[src/rtl/mem_port_arbiter_if.sv]
// Requester and memory-side signal bundle for mem_port_arbiter.
// slave = arbiter view, master = requester/memory (testbench) view.
interface mem_port_arbiter_if;
    logic        if_req;
    logic [63:0] if_addr;
    logic [31:0] if_rdata;
    logic        if_done;

    logic        dm_req;
    logic        dm_we;
    logic [63:0] dm_addr;
    logic [63:0] dm_wdata;
    logic [63:0] dm_rdata;
    logic        dm_done;

    logic        mem_req;
    logic        mem_we;
    logic [63:0] mem_addr;
    logic [63:0] mem_wdata;
    logic [63:0] mem_rdata;
    logic        mem_ready;

    logic        grant_dm;
    logic        arb_err;

    modport slave (
        input  if_req, if_addr, dm_req, dm_we, dm_addr, dm_wdata, mem_rdata, mem_ready,
        output if_rdata, if_done, dm_rdata, dm_done, mem_req, mem_we, mem_addr, mem_wdata,
               grant_dm, arb_err
    );

    modport master (
        output if_req, if_addr, dm_req, dm_we, dm_addr, dm_wdata, mem_rdata, mem_ready,
        input  if_rdata, if_done, dm_rdata, dm_done, mem_req, mem_we, mem_addr, mem_wdata,
               grant_dm, arb_err
    );
endinterface

[src/rtl/mem_port_arbiter.sv]
// Arbitrates the 64-bit memory port between fetch and load/store, data first with a streak limit.
// Optional busy timeout enabled by defining ARB_TIMEOUT_EN.
module mem_port_arbiter #(
    parameter int unsigned MAX_DM_STREAK  = 4,
    parameter int unsigned TIMEOUT_CYCLES = 64
) (
    input  logic               clk,
    input  logic               rst_n,
    mem_port_arbiter_if.slave  bus
);

    localparam int unsigned ADDR_W   = 64;
    localparam int unsigned DATA_W   = 64;
    localparam int unsigned INSN_W   = 32;
    localparam int unsigned STREAK_W = 4;

    localparam logic [1:0] ST_IDLE    = 2'd0;
    localparam logic [1:0] ST_BUSY_IF = 2'd1;
    localparam logic [1:0] ST_BUSY_DM = 2'd2;
    localparam logic [1:0] ST_DONE    = 2'd3;

    if (MAX_DM_STREAK < 1 || MAX_DM_STREAK > 15) begin : g_bad_streak
        $error("mem_port_arbiter: MAX_DM_STREAK must be in 1..15");
    end
    if (TIMEOUT_CYCLES < 1) begin : g_bad_timeout
        $error("mem_port_arbiter: TIMEOUT_CYCLES must be at least 1");
    end

    logic [1:0]          state_q,     state_d;
    logic [STREAK_W-1:0] streak_q,    streak_d;
    logic                mem_req_q,   mem_req_d;
    logic                mem_we_q,    mem_we_d;
    logic [ADDR_W-1:0]   mem_addr_q,  mem_addr_d;
    logic [DATA_W-1:0]   mem_wdata_q, mem_wdata_d;
    logic [INSN_W-1:0]   if_rdata_q,  if_rdata_d;
    logic [DATA_W-1:0]   dm_rdata_q,  dm_rdata_d;
    logic                if_done_q,   if_done_d;
    logic                dm_done_q,   dm_done_d;
    logic                grant_dm_q,  grant_dm_d;
    logic                dm_wins_c;
    logic [INSN_W-1:0]   fetch_word_c;

`ifdef ARB_TIMEOUT_EN
    localparam int unsigned CNT_W = $clog2(TIMEOUT_CYCLES + 1);
    logic [CNT_W-1:0] busy_cnt_q, busy_cnt_d;
    logic             arb_err_q,  arb_err_d;
    logic             timeout_c;

    assign timeout_c = (busy_cnt_q == CNT_W'(TIMEOUT_CYCLES - 1));
`endif

    // Data wins unless fetch is waiting and the data streak has hit its limit.
    assign dm_wins_c = bus.dm_req &&
                       !(bus.if_req && (streak_q == STREAK_W'(MAX_DM_STREAK)));

    // Select the 32-bit instruction half using the latched address.
    assign fetch_word_c = mem_addr_q[2] ? bus.mem_rdata[63:32] : bus.mem_rdata[31:0];

    always_ff @(posedge clk or negedge rst_n) begin
        if (!rst_n) begin
            state_q     <= ST_IDLE;
            streak_q    <= '0;
            mem_req_q   <= 1'b0;
            mem_we_q    <= 1'b0;
            mem_addr_q  <= '0;
            mem_wdata_q <= '0;
            if_rdata_q  <= '0;
            dm_rdata_q  <= '0;
            if_done_q   <= 1'b0;
            dm_done_q   <= 1'b0;
            grant_dm_q  <= 1'b0;
        end else begin
            state_q     <= state_d;
            streak_q    <= streak_d;
            mem_req_q   <= mem_req_d;
            mem_we_q    <= mem_we_d;
            mem_addr_q  <= mem_addr_d;
            mem_wdata_q <= mem_wdata_d;
            if_rdata_q  <= if_rdata_d;
            dm_rdata_q  <= dm_rdata_d;
            if_done_q   <= if_done_d;
            dm_done_q   <= dm_done_d;
            grant_dm_q  <= grant_dm_d;
        end
    end

`ifdef ARB_TIMEOUT_EN
    always_ff @(posedge clk or negedge rst_n) begin
        if (!rst_n) begin
            busy_cnt_q <= '0;
            arb_err_q  <= 1'b0;
        end else begin
            busy_cnt_q <= busy_cnt_d;
            arb_err_q  <= arb_err_d;
        end
    end
`endif

    // Next-state and next-output logic.
    always_comb begin
        state_d     = state_q;
        streak_d    = streak_q;
        mem_req_d   = mem_req_q;
        mem_we_d    = mem_we_q;
        mem_addr_d  = mem_addr_q;
        mem_wdata_d = mem_wdata_q;
        if_rdata_d  = if_rdata_q;
        dm_rdata_d  = dm_rdata_q;
        if_done_d   = 1'b0;
        dm_done_d   = 1'b0;
        grant_dm_d  = grant_dm_q;
`ifdef ARB_TIMEOUT_EN
        busy_cnt_d  = busy_cnt_q;
        arb_err_d   = 1'b0;
`endif

        case (state_q)
            ST_IDLE: begin
                if (dm_wins_c) begin
                    state_d     = ST_BUSY_DM;
                    mem_req_d   = 1'b1;
                    mem_we_d    = bus.dm_we;
                    mem_addr_d  = bus.dm_addr;
                    mem_wdata_d = bus.dm_wdata;
                    grant_dm_d  = 1'b1;
                    streak_d    = bus.if_req ? (streak_q + STREAK_W'(1)) : '0;
`ifdef ARB_TIMEOUT_EN
                    busy_cnt_d  = '0;
`endif
                end else if (bus.if_req) begin
                    state_d     = ST_BUSY_IF;
                    mem_req_d   = 1'b1;
                    mem_we_d    = 1'b0;
                    mem_addr_d  = bus.if_addr;
                    mem_wdata_d = '0;
                    grant_dm_d  = 1'b0;
                    streak_d    = '0;
`ifdef ARB_TIMEOUT_EN
                    busy_cnt_d  = '0;
`endif
                end
            end

            ST_BUSY_IF: begin
                if (bus.mem_ready) begin
                    state_d    = ST_DONE;
                    mem_req_d  = 1'b0;
                    if_done_d  = 1'b1;
                    if_rdata_d = fetch_word_c;
                end
`ifdef ARB_TIMEOUT_EN
                else if (timeout_c) begin
                    state_d    = ST_DONE;
                    mem_req_d  = 1'b0;
                    if_done_d  = 1'b1;
                    if_rdata_d = '0;
                    arb_err_d  = 1'b1;
                end else begin
                    busy_cnt_d = busy_cnt_q + CNT_W'(1);
                end
`endif
            end

            ST_BUSY_DM: begin
                if (bus.mem_ready) begin
                    state_d   = ST_DONE;
                    mem_req_d = 1'b0;
                    dm_done_d = 1'b1;
                    if (!mem_we_q) begin
                        dm_rdata_d = bus.mem_rdata;
                    end
                end
`ifdef ARB_TIMEOUT_EN
                else if (timeout_c) begin
                    state_d    = ST_DONE;
                    mem_req_d  = 1'b0;
                    dm_done_d  = 1'b1;
                    dm_rdata_d = '0;
                    arb_err_d  = 1'b1;
                end else begin
                    busy_cnt_d = busy_cnt_q + CNT_W'(1);
                end
`endif
            end

            ST_DONE: begin
                state_d    = ST_IDLE;
                grant_dm_d = 1'b0;
            end

            default: begin
                state_d = ST_IDLE;
            end
        endcase
    end

    assign bus.mem_req   = mem_req_q;
    assign bus.mem_we    = mem_we_q;
    assign bus.mem_addr  = mem_addr_q;
    assign bus.mem_wdata = mem_wdata_q;
    assign bus.if_rdata  = if_rdata_q;
    assign bus.dm_rdata  = dm_rdata_q;
    assign bus.if_done   = if_done_q;
    assign bus.dm_done   = dm_done_q;
    assign bus.grant_dm  = grant_dm_q;
`ifdef ARB_TIMEOUT_EN
    assign bus.arb_err   = arb_err_q;
`else
    assign bus.arb_err   = 1'b0;
`endif

endmodule
[src/flat_wrapper.sv]
// flat-port wrapper written by rule: the top's interface ports become plain ports
module mem_port_arbiter_flat 
#(
    parameter int unsigned MAX_DM_STREAK  = 4,
    parameter int unsigned TIMEOUT_CYCLES = 64
)
  (clk, rst_n, bus_if_req, bus_if_addr, bus_dm_req, bus_dm_we, bus_dm_addr, bus_dm_wdata, bus_mem_rdata, bus_mem_ready, bus_if_rdata, bus_if_done, bus_dm_rdata, bus_dm_done, bus_mem_req, bus_mem_we, bus_mem_addr, bus_mem_wdata, bus_grant_dm, bus_arb_err);
  mem_port_arbiter_if bus_i ();
  input  logic clk;
  input  logic rst_n;
  input wire logic [$bits(bus_i.if_req)-1:0] bus_if_req;
  input wire logic [$bits(bus_i.if_addr)-1:0] bus_if_addr;
  input wire logic [$bits(bus_i.dm_req)-1:0] bus_dm_req;
  input wire logic [$bits(bus_i.dm_we)-1:0] bus_dm_we;
  input wire logic [$bits(bus_i.dm_addr)-1:0] bus_dm_addr;
  input wire logic [$bits(bus_i.dm_wdata)-1:0] bus_dm_wdata;
  input wire logic [$bits(bus_i.mem_rdata)-1:0] bus_mem_rdata;
  input wire logic [$bits(bus_i.mem_ready)-1:0] bus_mem_ready;
  output wire logic [$bits(bus_i.if_rdata)-1:0] bus_if_rdata;
  output wire logic [$bits(bus_i.if_done)-1:0] bus_if_done;
  output wire logic [$bits(bus_i.dm_rdata)-1:0] bus_dm_rdata;
  output wire logic [$bits(bus_i.dm_done)-1:0] bus_dm_done;
  output wire logic [$bits(bus_i.mem_req)-1:0] bus_mem_req;
  output wire logic [$bits(bus_i.mem_we)-1:0] bus_mem_we;
  output wire logic [$bits(bus_i.mem_addr)-1:0] bus_mem_addr;
  output wire logic [$bits(bus_i.mem_wdata)-1:0] bus_mem_wdata;
  output wire logic [$bits(bus_i.grant_dm)-1:0] bus_grant_dm;
  output wire logic [$bits(bus_i.arb_err)-1:0] bus_arb_err;
  assign bus_i.if_req = bus_if_req;
  assign bus_i.if_addr = bus_if_addr;
  assign bus_i.dm_req = bus_dm_req;
  assign bus_i.dm_we = bus_dm_we;
  assign bus_i.dm_addr = bus_dm_addr;
  assign bus_i.dm_wdata = bus_dm_wdata;
  assign bus_i.mem_rdata = bus_mem_rdata;
  assign bus_i.mem_ready = bus_mem_ready;
  assign bus_if_rdata = bus_i.if_rdata;
  assign bus_if_done = bus_i.if_done;
  assign bus_dm_rdata = bus_i.dm_rdata;
  assign bus_dm_done = bus_i.dm_done;
  assign bus_mem_req = bus_i.mem_req;
  assign bus_mem_we = bus_i.mem_we;
  assign bus_mem_addr = bus_i.mem_addr;
  assign bus_mem_wdata = bus_i.mem_wdata;
  assign bus_grant_dm = bus_i.grant_dm;
  assign bus_arb_err = bus_i.arb_err;
  mem_port_arbiter #(.MAX_DM_STREAK(MAX_DM_STREAK), .TIMEOUT_CYCLES(TIMEOUT_CYCLES)) u_core (.clk(clk), .rst_n(rst_n), .bus(bus_i));
endmodule
[config.mk]
export PLATFORM = ihp-sg13g2
export DESIGN_NAME = mem_port_arbiter_flat
export DESIGN_NICKNAME = d
export VERILOG_FILES = /design/src/rtl/mem_port_arbiter_if.sv /design/src/rtl/mem_port_arbiter.sv /design/src/flat_wrapper.sv
export SDC_FILE = /design/constraint.sdc
export NUM_CORES = 1
export LEC_CHECK = 0
export BUFFER_PORTS_ARGS = -buffer_cell sg13g2_buf_2
export CORE_MARGIN = 25
export CORE_UTILIZATION = 54
export CTS_BUF_LIST = sg13g2_buf_8
export DETAILED_ROUTE_END_ITERATION = 12
export MAX_ROUTING_LAYER = Metal4
export PLACE_DENSITY_LB_ADDON = 0.1
export SETUP_SLACK_MARGIN = 0.4
export SLEW_MARGIN = 0
export SYNTH_ARGS = -nofsm -noshare
export SYNTH_HDL_FRONTEND = slang
export SYNTH_SLANG_ARGS = --single-unit
[constraint.sdc]
create_clock -name clk -period 1.9 [get_ports clk]
set_input_delay 0.095 -clock clk [delete_from_list [all_inputs] [get_ports clk]]
set_output_delay 0.095 -clock clk [all_outputs]
set_load 0.02 [all_outputs]
* After elaboration in Yosys (flattened, before gate mapping)
Index checks and enable logic that the tools add are counted.
Word-level totals: bits in registers 235, latch bits 0, RAM bits 0, memory bits (read-only) 0, input port bits 262, output and inout port bits 230, logic and storage cells 56, memories kept 0
Operators by class: $add $sub $neg 1, multiply operators 0, div/mod/pow operators 0, order comparisons 0, equality and inequality tests 6, shifts and indexed selects 0, muxes and demuxes 23, bitwise operators 1, reductions and logical operators 14
Operator list (number):
- $mux W64 | 4
- $mux W32 | 1
- $mux W4 | 3
- $mux W1 | 9
- $reduce_and A2 Y1 | 4
- $mux W2 | 3
- $pmux W2 S3 | 1
- $reduce_and A3 Y1 | 2
- $reduce_bool A2 Y1 | 3
- $add A4 B1 Y4 const B | 1
- $eq A2 B2 Y1 const B | 2
- $eq A4 B3 Y1 const B | 1
- $pmux W1 S2 | 2
- $ne A3 B2 Y1 const B | 1
- $eq A2 B1 Y1 const B | 1
- $logic_and A1 B1 Y1 | 2
- $logic_not A2 Y1 | 1
- $ne A2 B1 Y1 const B | 1
- $reduce_or A2 Y1 | 1
- $logic_not A1 Y1 | 1
- $not A1 Y1 | 1

* Longest topological paths before layout
Gate-level depths: netlist of run 1.
depth after elaboration 6, gate-level depth with buffers 9, depth with buffers taken out 4

* Least setup slack after synthesis of run 1
OpenSTA, ideal clock, no wires.
kind reg2reg, start point register u_core.state_q[1], end point register u_core.dm_rdata_q[0], in the netlist u_core.bus.dm_rdata[0], setup time 0.122 ns, arrival time 0.964 ns, data required time 1.778 ns, slack 0.814 ns, stages on the path, launching flop included 8, buffers on the path 3, period minus slack after synthesis 1.086 ns, path through dfrbpq_1 > buf_16 > nor2b_2 > and2_2 > nor2b_2 > buf_16 > buf_16 > mux2_1
Between the ends: longest elaborated chain between the ends 2
RTL lines:
- from (decl) | RTL line mem_port_arbiter.sv:29 | logic [1:0] state_q, state_d;
- from (signal assigned) | RTL line mem_port_arbiter.sv:73 | state_q <= state_d;
- $eq A2 B2 Y1 | RTL line mem_port_arbiter.sv:117 | case (state_q)
- $reduce_and A3 Y1 (no line)
- to (signal assigned) | RTL line mem_port_arbiter.sv:80 | dm_rdata_q <= dm_rdata_d;
- to (decl) | RTL line mem_port_arbiter.sv:36 | logic [DATA_W-1:0] dm_rdata_q, dm_rdata_d;
Every way passes these cells. A chain may end at the register's enable or synchronous reset.

* Final worst setup path of run 1
start point register u_core.state_q[1], end point register u_core.dm_rdata_q[26], in the netlist u_core.bus.dm_rdata[26]
The elaborated chain is that of the path after synthesis.

==> metrics.yaml, run 1 <==
worstPathArrival_ns: 1.59
top_layer: "Metal4"
n_tap_cell: 0
r2r_cells: 6
final_common_cell: "buf_2"
tightest_slew_ns: 0.285
htreeDepth: 3
relSlewSlack: 0.886
fanout_violations: 0
antennaDiodeCount: 0
start_util: 0.548
syn_to_final_growth_pct: 40.9
place_congestion: 0.793
antenna_left: 0
gr-total-overflow: 0
dp_hpwl_um: 46100
grt_pass1_vias: 10900
dr_wl_metal4_um: 3830
fin_skew_ns: 0.00826
synth_nets: 1335
slew_viol_final: 0
grt_max_degree: 9
whs_path_depth: 2
cts_sinks: 235
period_needed_ns: 1.43
drcViolationCount: 0
final_area_um2: 27700
fin_crit_sh: 0.755
synth_cell_types: 28
seq_area_frac_synth: 0.585
drtIter0Drc: 1065
fin_nets: 2112
critPathMaxFanout: 8
critPathKind: "flop to flop"
cts_root_buf: "buf_8"
placed_area_um2: 24100
clk_pin_slew_worst_paths_ns: 0.03
power_density_nw_per_um2: 732
clock_latency_ns: 0.28
fmax_ghz: 0.697
routed_via_density: 6.01
power_leakage_nw: 781
track_usage: 0.183
synthCells: 1073
wl_um: 62400
hp-class: "primary input to flop"
cp.required_ns: 2.05
dr_wl_metal3_um: 27800
wl_metal2_um: 30800
ir_worst_vdd_v: 0.0131
outcome: "finished clean"
maxCapViolCount: 0
die_area_um2: 58000
crit_path_start_kind: "flop"
io_buffers: 490
mostFrequentLayoutCells: "buf_2 (499), dfrbpq_1 (235), o21ai_1 (169)"
coreArea_um2: 35900
die_w_um: 241
grt_pass1_wl_um: 86200
dieHeight_um: 241
rsz0062_at_grt: "false"
num_io_pins: 492
layout-drive-gt1-share: 0.300
clockBufferDepth: 3
setup_tns_ns: 0
setup_viol: 0
dr.pass1.iters: 5
wl_per_cell_um: 33.7
ys_ff_latch: 235
cts_tree: "built"
final-hold-violation-count: 0
vias: 11100
avgSynthCellArea_um2: 18.3
end_kind: "flop"
antenna_found_initial: 0
rows: 50
cts_buffers: 39
netlist_area_um2: 19700
yosysWarnings: 1
power by group:
group	internal (mW)	switching [mW]
Clock	1.60	1.23
Sequential	9.78	0.855
Combinational	2.78	4.05
Total	14.2	6.14
through the flow:
stage / hold slack [ns] / std cells / worst slack, ns / power, mW / util
4_1_cts: 0.000269 / 1818 / 0.439 / 20.0 / 0.757
6_report: 0.0288 / 1851 / 0.466 / 20.3 / 0.772
5_1_grt: -0.00120 / 1851 / 0.398 / 21.1 / 0.772
3_3_place_gp: 0.269 / 1647 / 0.534 / 16.9 / 0.671
3_5_place_dp: 0.272 / 1647 / 0.447 / 17.1 / 0.671
2_1_floorplan: 0.192 / 1073 / 0.814 / 14.4 / -
worst paths after layout:
| kind | start | end | slack [ns] |
|---|---|---|---|
| worst min-delay path | bus_mem_rdata[7] | u_core.bus.dm_rdata[7] | 0.03 |
| min in group asynchronous | rst_n | u_core.bus.mem_wdata[19] | 0.19 |
| max in group asynchronous | rst_n | u_core.bus.dm_rdata[48] | 1.10 |
| worst max register to register | u_core.state_q[1] | u_core.bus.dm_rdata[26] | 0.47 |
| worst max-delay path | u_core.state_q[1] | u_core.bus.dm_rdata[26] | 0.47 |
| worst min register to register | u_core.bus.mem_wdata[60] | u_core.bus.mem_wdata[60] | 0.28 |
metal layers:
| layer | global-route usage | vias up |
|---|---|---|
| Metal5 | - | - |
| Metal4 | 0.00846 | 0 |
| Metal3 | 0.208 | 546 |
| Metal2 | 0.326 | 5253 |
| Metal1 | - | 5319 |
kinds of logic after synthesis:
logic type	count (synthesis)	share of synthesized area
AO/OA/AOI/OAI	335	0.160
buffers and inverters	216	0.100
flip-flops	235	0.585
multiplexers	64	0.0594
other	1	0.000369
AND/OR/NAND/NOR	222	0.0945
state kept, by name, summed over array words and instances, names as in the netlist:
| name | count |
|---|---|
| u_core.bus.dm_rdata | 64 |
| u_core.bus.mem_addr | 64 |
| u_core.bus.mem_wdata | 64 |
| u_core.bus.if_rdata | 32 |
| u_core.streak_q | 4 |
| u_core.state_q | 2 |
| u_core.bus.dm_done | 1 |
| u_core.bus.grant_dm | 1 |
| u_core.bus.if_done | 1 |
| u_core.bus.mem_req | 1 |
| u_core.bus.mem_we | 1 |
final cells by class:
| type | count | area, um^2 |
|---|---|---|
| flip-flops and latches | 235 | 11500 |
| repair buffers | 821 | 8320 |
| fillers | 1369 | 8200 |
| multi-input cells | 621 | 6190 |
| clock buffers | 41 | 967 |
| inverters | 131 | 713 |
| clock inverters | 1 | 10.9 |
| tie cells | 1 | 7.26 |
synth_stat cells:
cell type | instances | area [um^2]
dfrbpq_1 | 235 | 11500
nor2b_2 | 3 | 38.1
or2_2 | 1 | 10.9
and2_1 | 96 | 871
and2_2 | 1 | 10.9
inv_1 | 131 | 713
nor2b_1 | 1 | 9.07
buf_2 | 35 | 318
nor2_2 | 2 | 21.8
nand3b_1 | 2 | 25.4
buf_8 | 10 | 236
mux2_1 | 60 | 1090
tielo | 1 | 7.26
a21oi_1 | 101 | 916
nor2_1 | 2 | 14.5
or3_2 | 1 | 14.5
nor4_1 | 2 | 21.8
mux2_2 | 4 | 79.8
nand2b_1 | 3 | 27.2
buf_4 | 10 | 145
nand3_1 | 3 | 27.2
buf_16 | 9 | 408
a22oi_1 | 64 | 694
a21o_1 | 1 | 12.7
and3_1 | 1 | 12.7
o21ai_1 | 169 | 1530
nand2_1 | 104 | 755
buf_1 | 21 | 152
repair_timing:
| action | CTS | global route |
|---|---|---|
| hold endpoints to repair | 129 | 30 |
| setup buffers | 0 | 3 |
| setup endpoints to repair | 0 | 51 |
| resized for setup | 0 | 1 |
| hold buffers | 129 | 30 |
critical path: stages, from the launching register on:
cell	delay (ns)
dfrbpq_1	0.25
nor2b_2	0.15
and2_2	0.12
nor2b_2	0.20
buf_4	0.17
buf_1	0.21
mux2_1	0.21
(Power assumes the default switching activity.)
==> inputs of run 2 (changes only) <==
--- a/config.mk
+++ b/config.mk
@@ -7,7 +7,7 @@
 export LEC_CHECK = 0
 export BUFFER_PORTS_ARGS = -buffer_cell sg13g2_buf_2
 export CORE_MARGIN = 25
-export CORE_UTILIZATION = 54
+export CORE_UTILIZATION = 46
 export CTS_BUF_LIST = sg13g2_buf_8
 export DETAILED_ROUTE_END_ITERATION = 12
 export MAX_ROUTING_LAYER = Metal4
==> constraint.sdc (replaced) <==
create_clock -name clk -period 1.3 [get_ports clk]
set_input_delay 0.065 -clock clk [delete_from_list [all_inputs] [get_ports clk]]
set_output_delay 0.065 -clock clk [all_outputs]
set_load 0.02 [all_outputs]
==> metrics.yaml, run 2 (synthesis results as in run 1) <==
outcome: "finished clean"
fin_skew_ns: 0.00772  # -0.000540 ns
grt_max_degree: 9  # unchanged
grt_pass1_wl_um: 93200  # +8.1%
final_area_um2: 32900  # +19%
start_util: 0.468  # -0.0796
fin_nets: 2213  # +4.8%
period_needed_ns: 1.12  # -0.319 ns
rows: 54  # +8.0%
maxCapViolCount: 0  # unchanged
track_usage: 0.174  # -0.00890
critPathSlowestCell: "dfrbpq_2"
path_common_cell: "nor2b_2"
drtIter0Drc: 899  # -16%
setup_viol: 0  # unchanged
final_common_cell: "buf_2"
syn_to_final_growth_pct: 67.0
path_buf_inv: 2  # unchanged
dr_wl_metal4_um: 2730  # -29%
tightest_slew_ns: 0.243  # -0.0423 ns
dp_hpwl_um: 46800  # +1.7%
layout-drive-gt1-share: 0.408  # +0.107
cts_root_buf: "buf_8"
n_tap_cell: 0  # unchanged
end_kind: "flop"
fin_ws_ns: 0.184  # -0.281 ns
slew_viol_final: 0  # unchanged
power_leakage_nw: 977  # +25%
setup_tns_ns: 0  # unchanged
antenna_left: 0  # unchanged
wl_per_cell_um: 33.6  # -0.19%
cts_tree: "built"
dr_wl_metal3_um: 29100  # +4.7%
place_congestion: 0.777  # -2.0%
wl_um: 65700  # +5.3%
path_cells: "nor2b_2 > and2_2 > nor2b_2 > buf_8 > buf_16 > mux2_2"
clock_latency_ns: 0.28  # about the same
die_w_um: 257  # +6.6%
io_buffers: 490  # unchanged
gr-total-overflow: 0  # unchanged
antennaDiodeCount: 0  # unchanged
worstPathArrival_ns: 1.27  # -0.32 ns
cts_buffers: 39  # unchanged
coreArea_um2: 42000  # +17%
relSlewSlack: 0.903  # +0.0169
fanout_violations: 0  # unchanged
placed_area_um2: 24500  # +1.5%
post-place-ws_ns: 0.0469  # -0.400 ns
vias: 11300  # +1.7%
mostFrequentLayoutCells: "buf_2 (522), dfrbpq_1 (228), dlygate4sd3_1 (193)"
fmax_ghz: 0.896  # +29%
crit_path_max_incr_delay_ns: 0.19  # -0.06 ns
hp-class: "primary input to flop"
fin_crit_sh: 0.858  # +0.103
final-hold-violation-count: 0  # unchanged
critical_path.top_delay_family: "simple AND/OR/NAND/NOR gates"
antenna_found_initial: 0  # unchanged
dr.pass1.iters: 5  # unchanged
clockBufferDepth: 3  # unchanged
top_layer: "Metal4"
critPathKind: "flop to flop"
htreeDepth: 3  # unchanged
critPathMaxFanout: 8  # unchanged
cp.required_ns: 1.46  # -0.59 ns
dieHeight_um: 257  # +6.6%
power_density_nw_per_um2: 1040  # +42%
num_io_pins: 492  # unchanged
clk_pin_slew_worst_paths_ns: 0.04  # about the same
cts_sinks: 235  # unchanged
wl_metal2_um: 33900  # +10%
ir_worst_vdd_v: 0.0132  # +0.49%
rsz0062_at_grt: "true"
die_area_um2: 66000  # +14%
grt_pass1_vias: 11700  # +7.8%
crit_path_start_kind: "flop"
drcViolationCount: 0  # unchanged
routed_via_density: 5.79  # -3.7%
==> run 2: cell types whose count changed in the layout (fill, tap and decap cells not counted), sizes merged <==
cell and delta:
buf +67, dlygate4sd3 +34, inv +1
==> run 2: per-stage QoR <==
step                      instances  total power [mW]  hold WS (ns)  utilization
final                          1953              34.1        0.0537        0.782
after global placement         1663              25.0         0.238        0.583
after detailed placement       1663              25.2         0.243        0.583
after floorplan                1073              21.2         0.162            -
after global routing           1953              35.5        0.0287        0.782
after CTS                      1935              33.0       0.00670        0.759
==> run 2: repair_timing <==
item,CTS,global route
gates resized for setup,342,78
setup buffers,36,18
hold endpoints to repair,195,0
setup endpoints to repair,231,235
hold buffers,193,0
pin swaps,40,54
==> run 2: layout make-up <==
type                            instances  area (um^2)
Timing Repair Buffer                  922        13000
Multi-Input combinational cell        621         6600
Inverter                              131          720
Clock inverter                          2         16.3
Tie cell                                1         7.26
Clock buffer                           41          967
Sequential cell                       235        11500
Fill cell                            1496         9160
==> run 2: tightest hold or removal path, delay by kind of cell <==
kind / cells / cell delay (ns)
AOI/OAI and AO/OA: 2 / 0.10
and+or+nand+nor: 1 / 0.08
buffers and inverters: 1 / 0.06
==> run 2: path summary, 6_finish.rpt <==
| kind | startpoint | endpoint | slack [ns] | cells after the start |
|---|---|---|---|---|
| setup / recovery | u_core.state_q[1] | u_core.bus.dm_rdata[19] | 0.18 | 6 |
| hold / removal | bus_dm_addr[50] | u_core.bus.mem_addr[50] | 0.05 | 4 |
| setup reg to reg | u_core.state_q[1] | u_core.bus.dm_rdata[19] | 0.18 | 6 |
| hold reg to reg | u_core.bus.if_rdata[7] | u_core.bus.if_rdata[7] | 0.28 | 2 |
| max in group asynchronous | rst_n | u_core.bus.mem_addr[16] | 0.73 | 4 |
| min in group asynchronous | rst_n | u_core.bus.mem_wdata[41] | 0.17 | 2 |
==> run 2: routing by layer <==
layer   GRT usage  vias to the layer above
Metal5          -                        -
Metal1          -                     5529
Metal2      0.309                     5372
Metal3      0.201                      401
Metal4    0.00589                        0
==> run 2: report_power, final <==
| part | switching, mW | internal (mW) |
|---|---|---|
| clock | 1.86 | 2.34 |
| combinational | 6.74 | 7.64 |
| sequential | 1.24 | 14.3 |
| total | 9.85 | 24.3 |
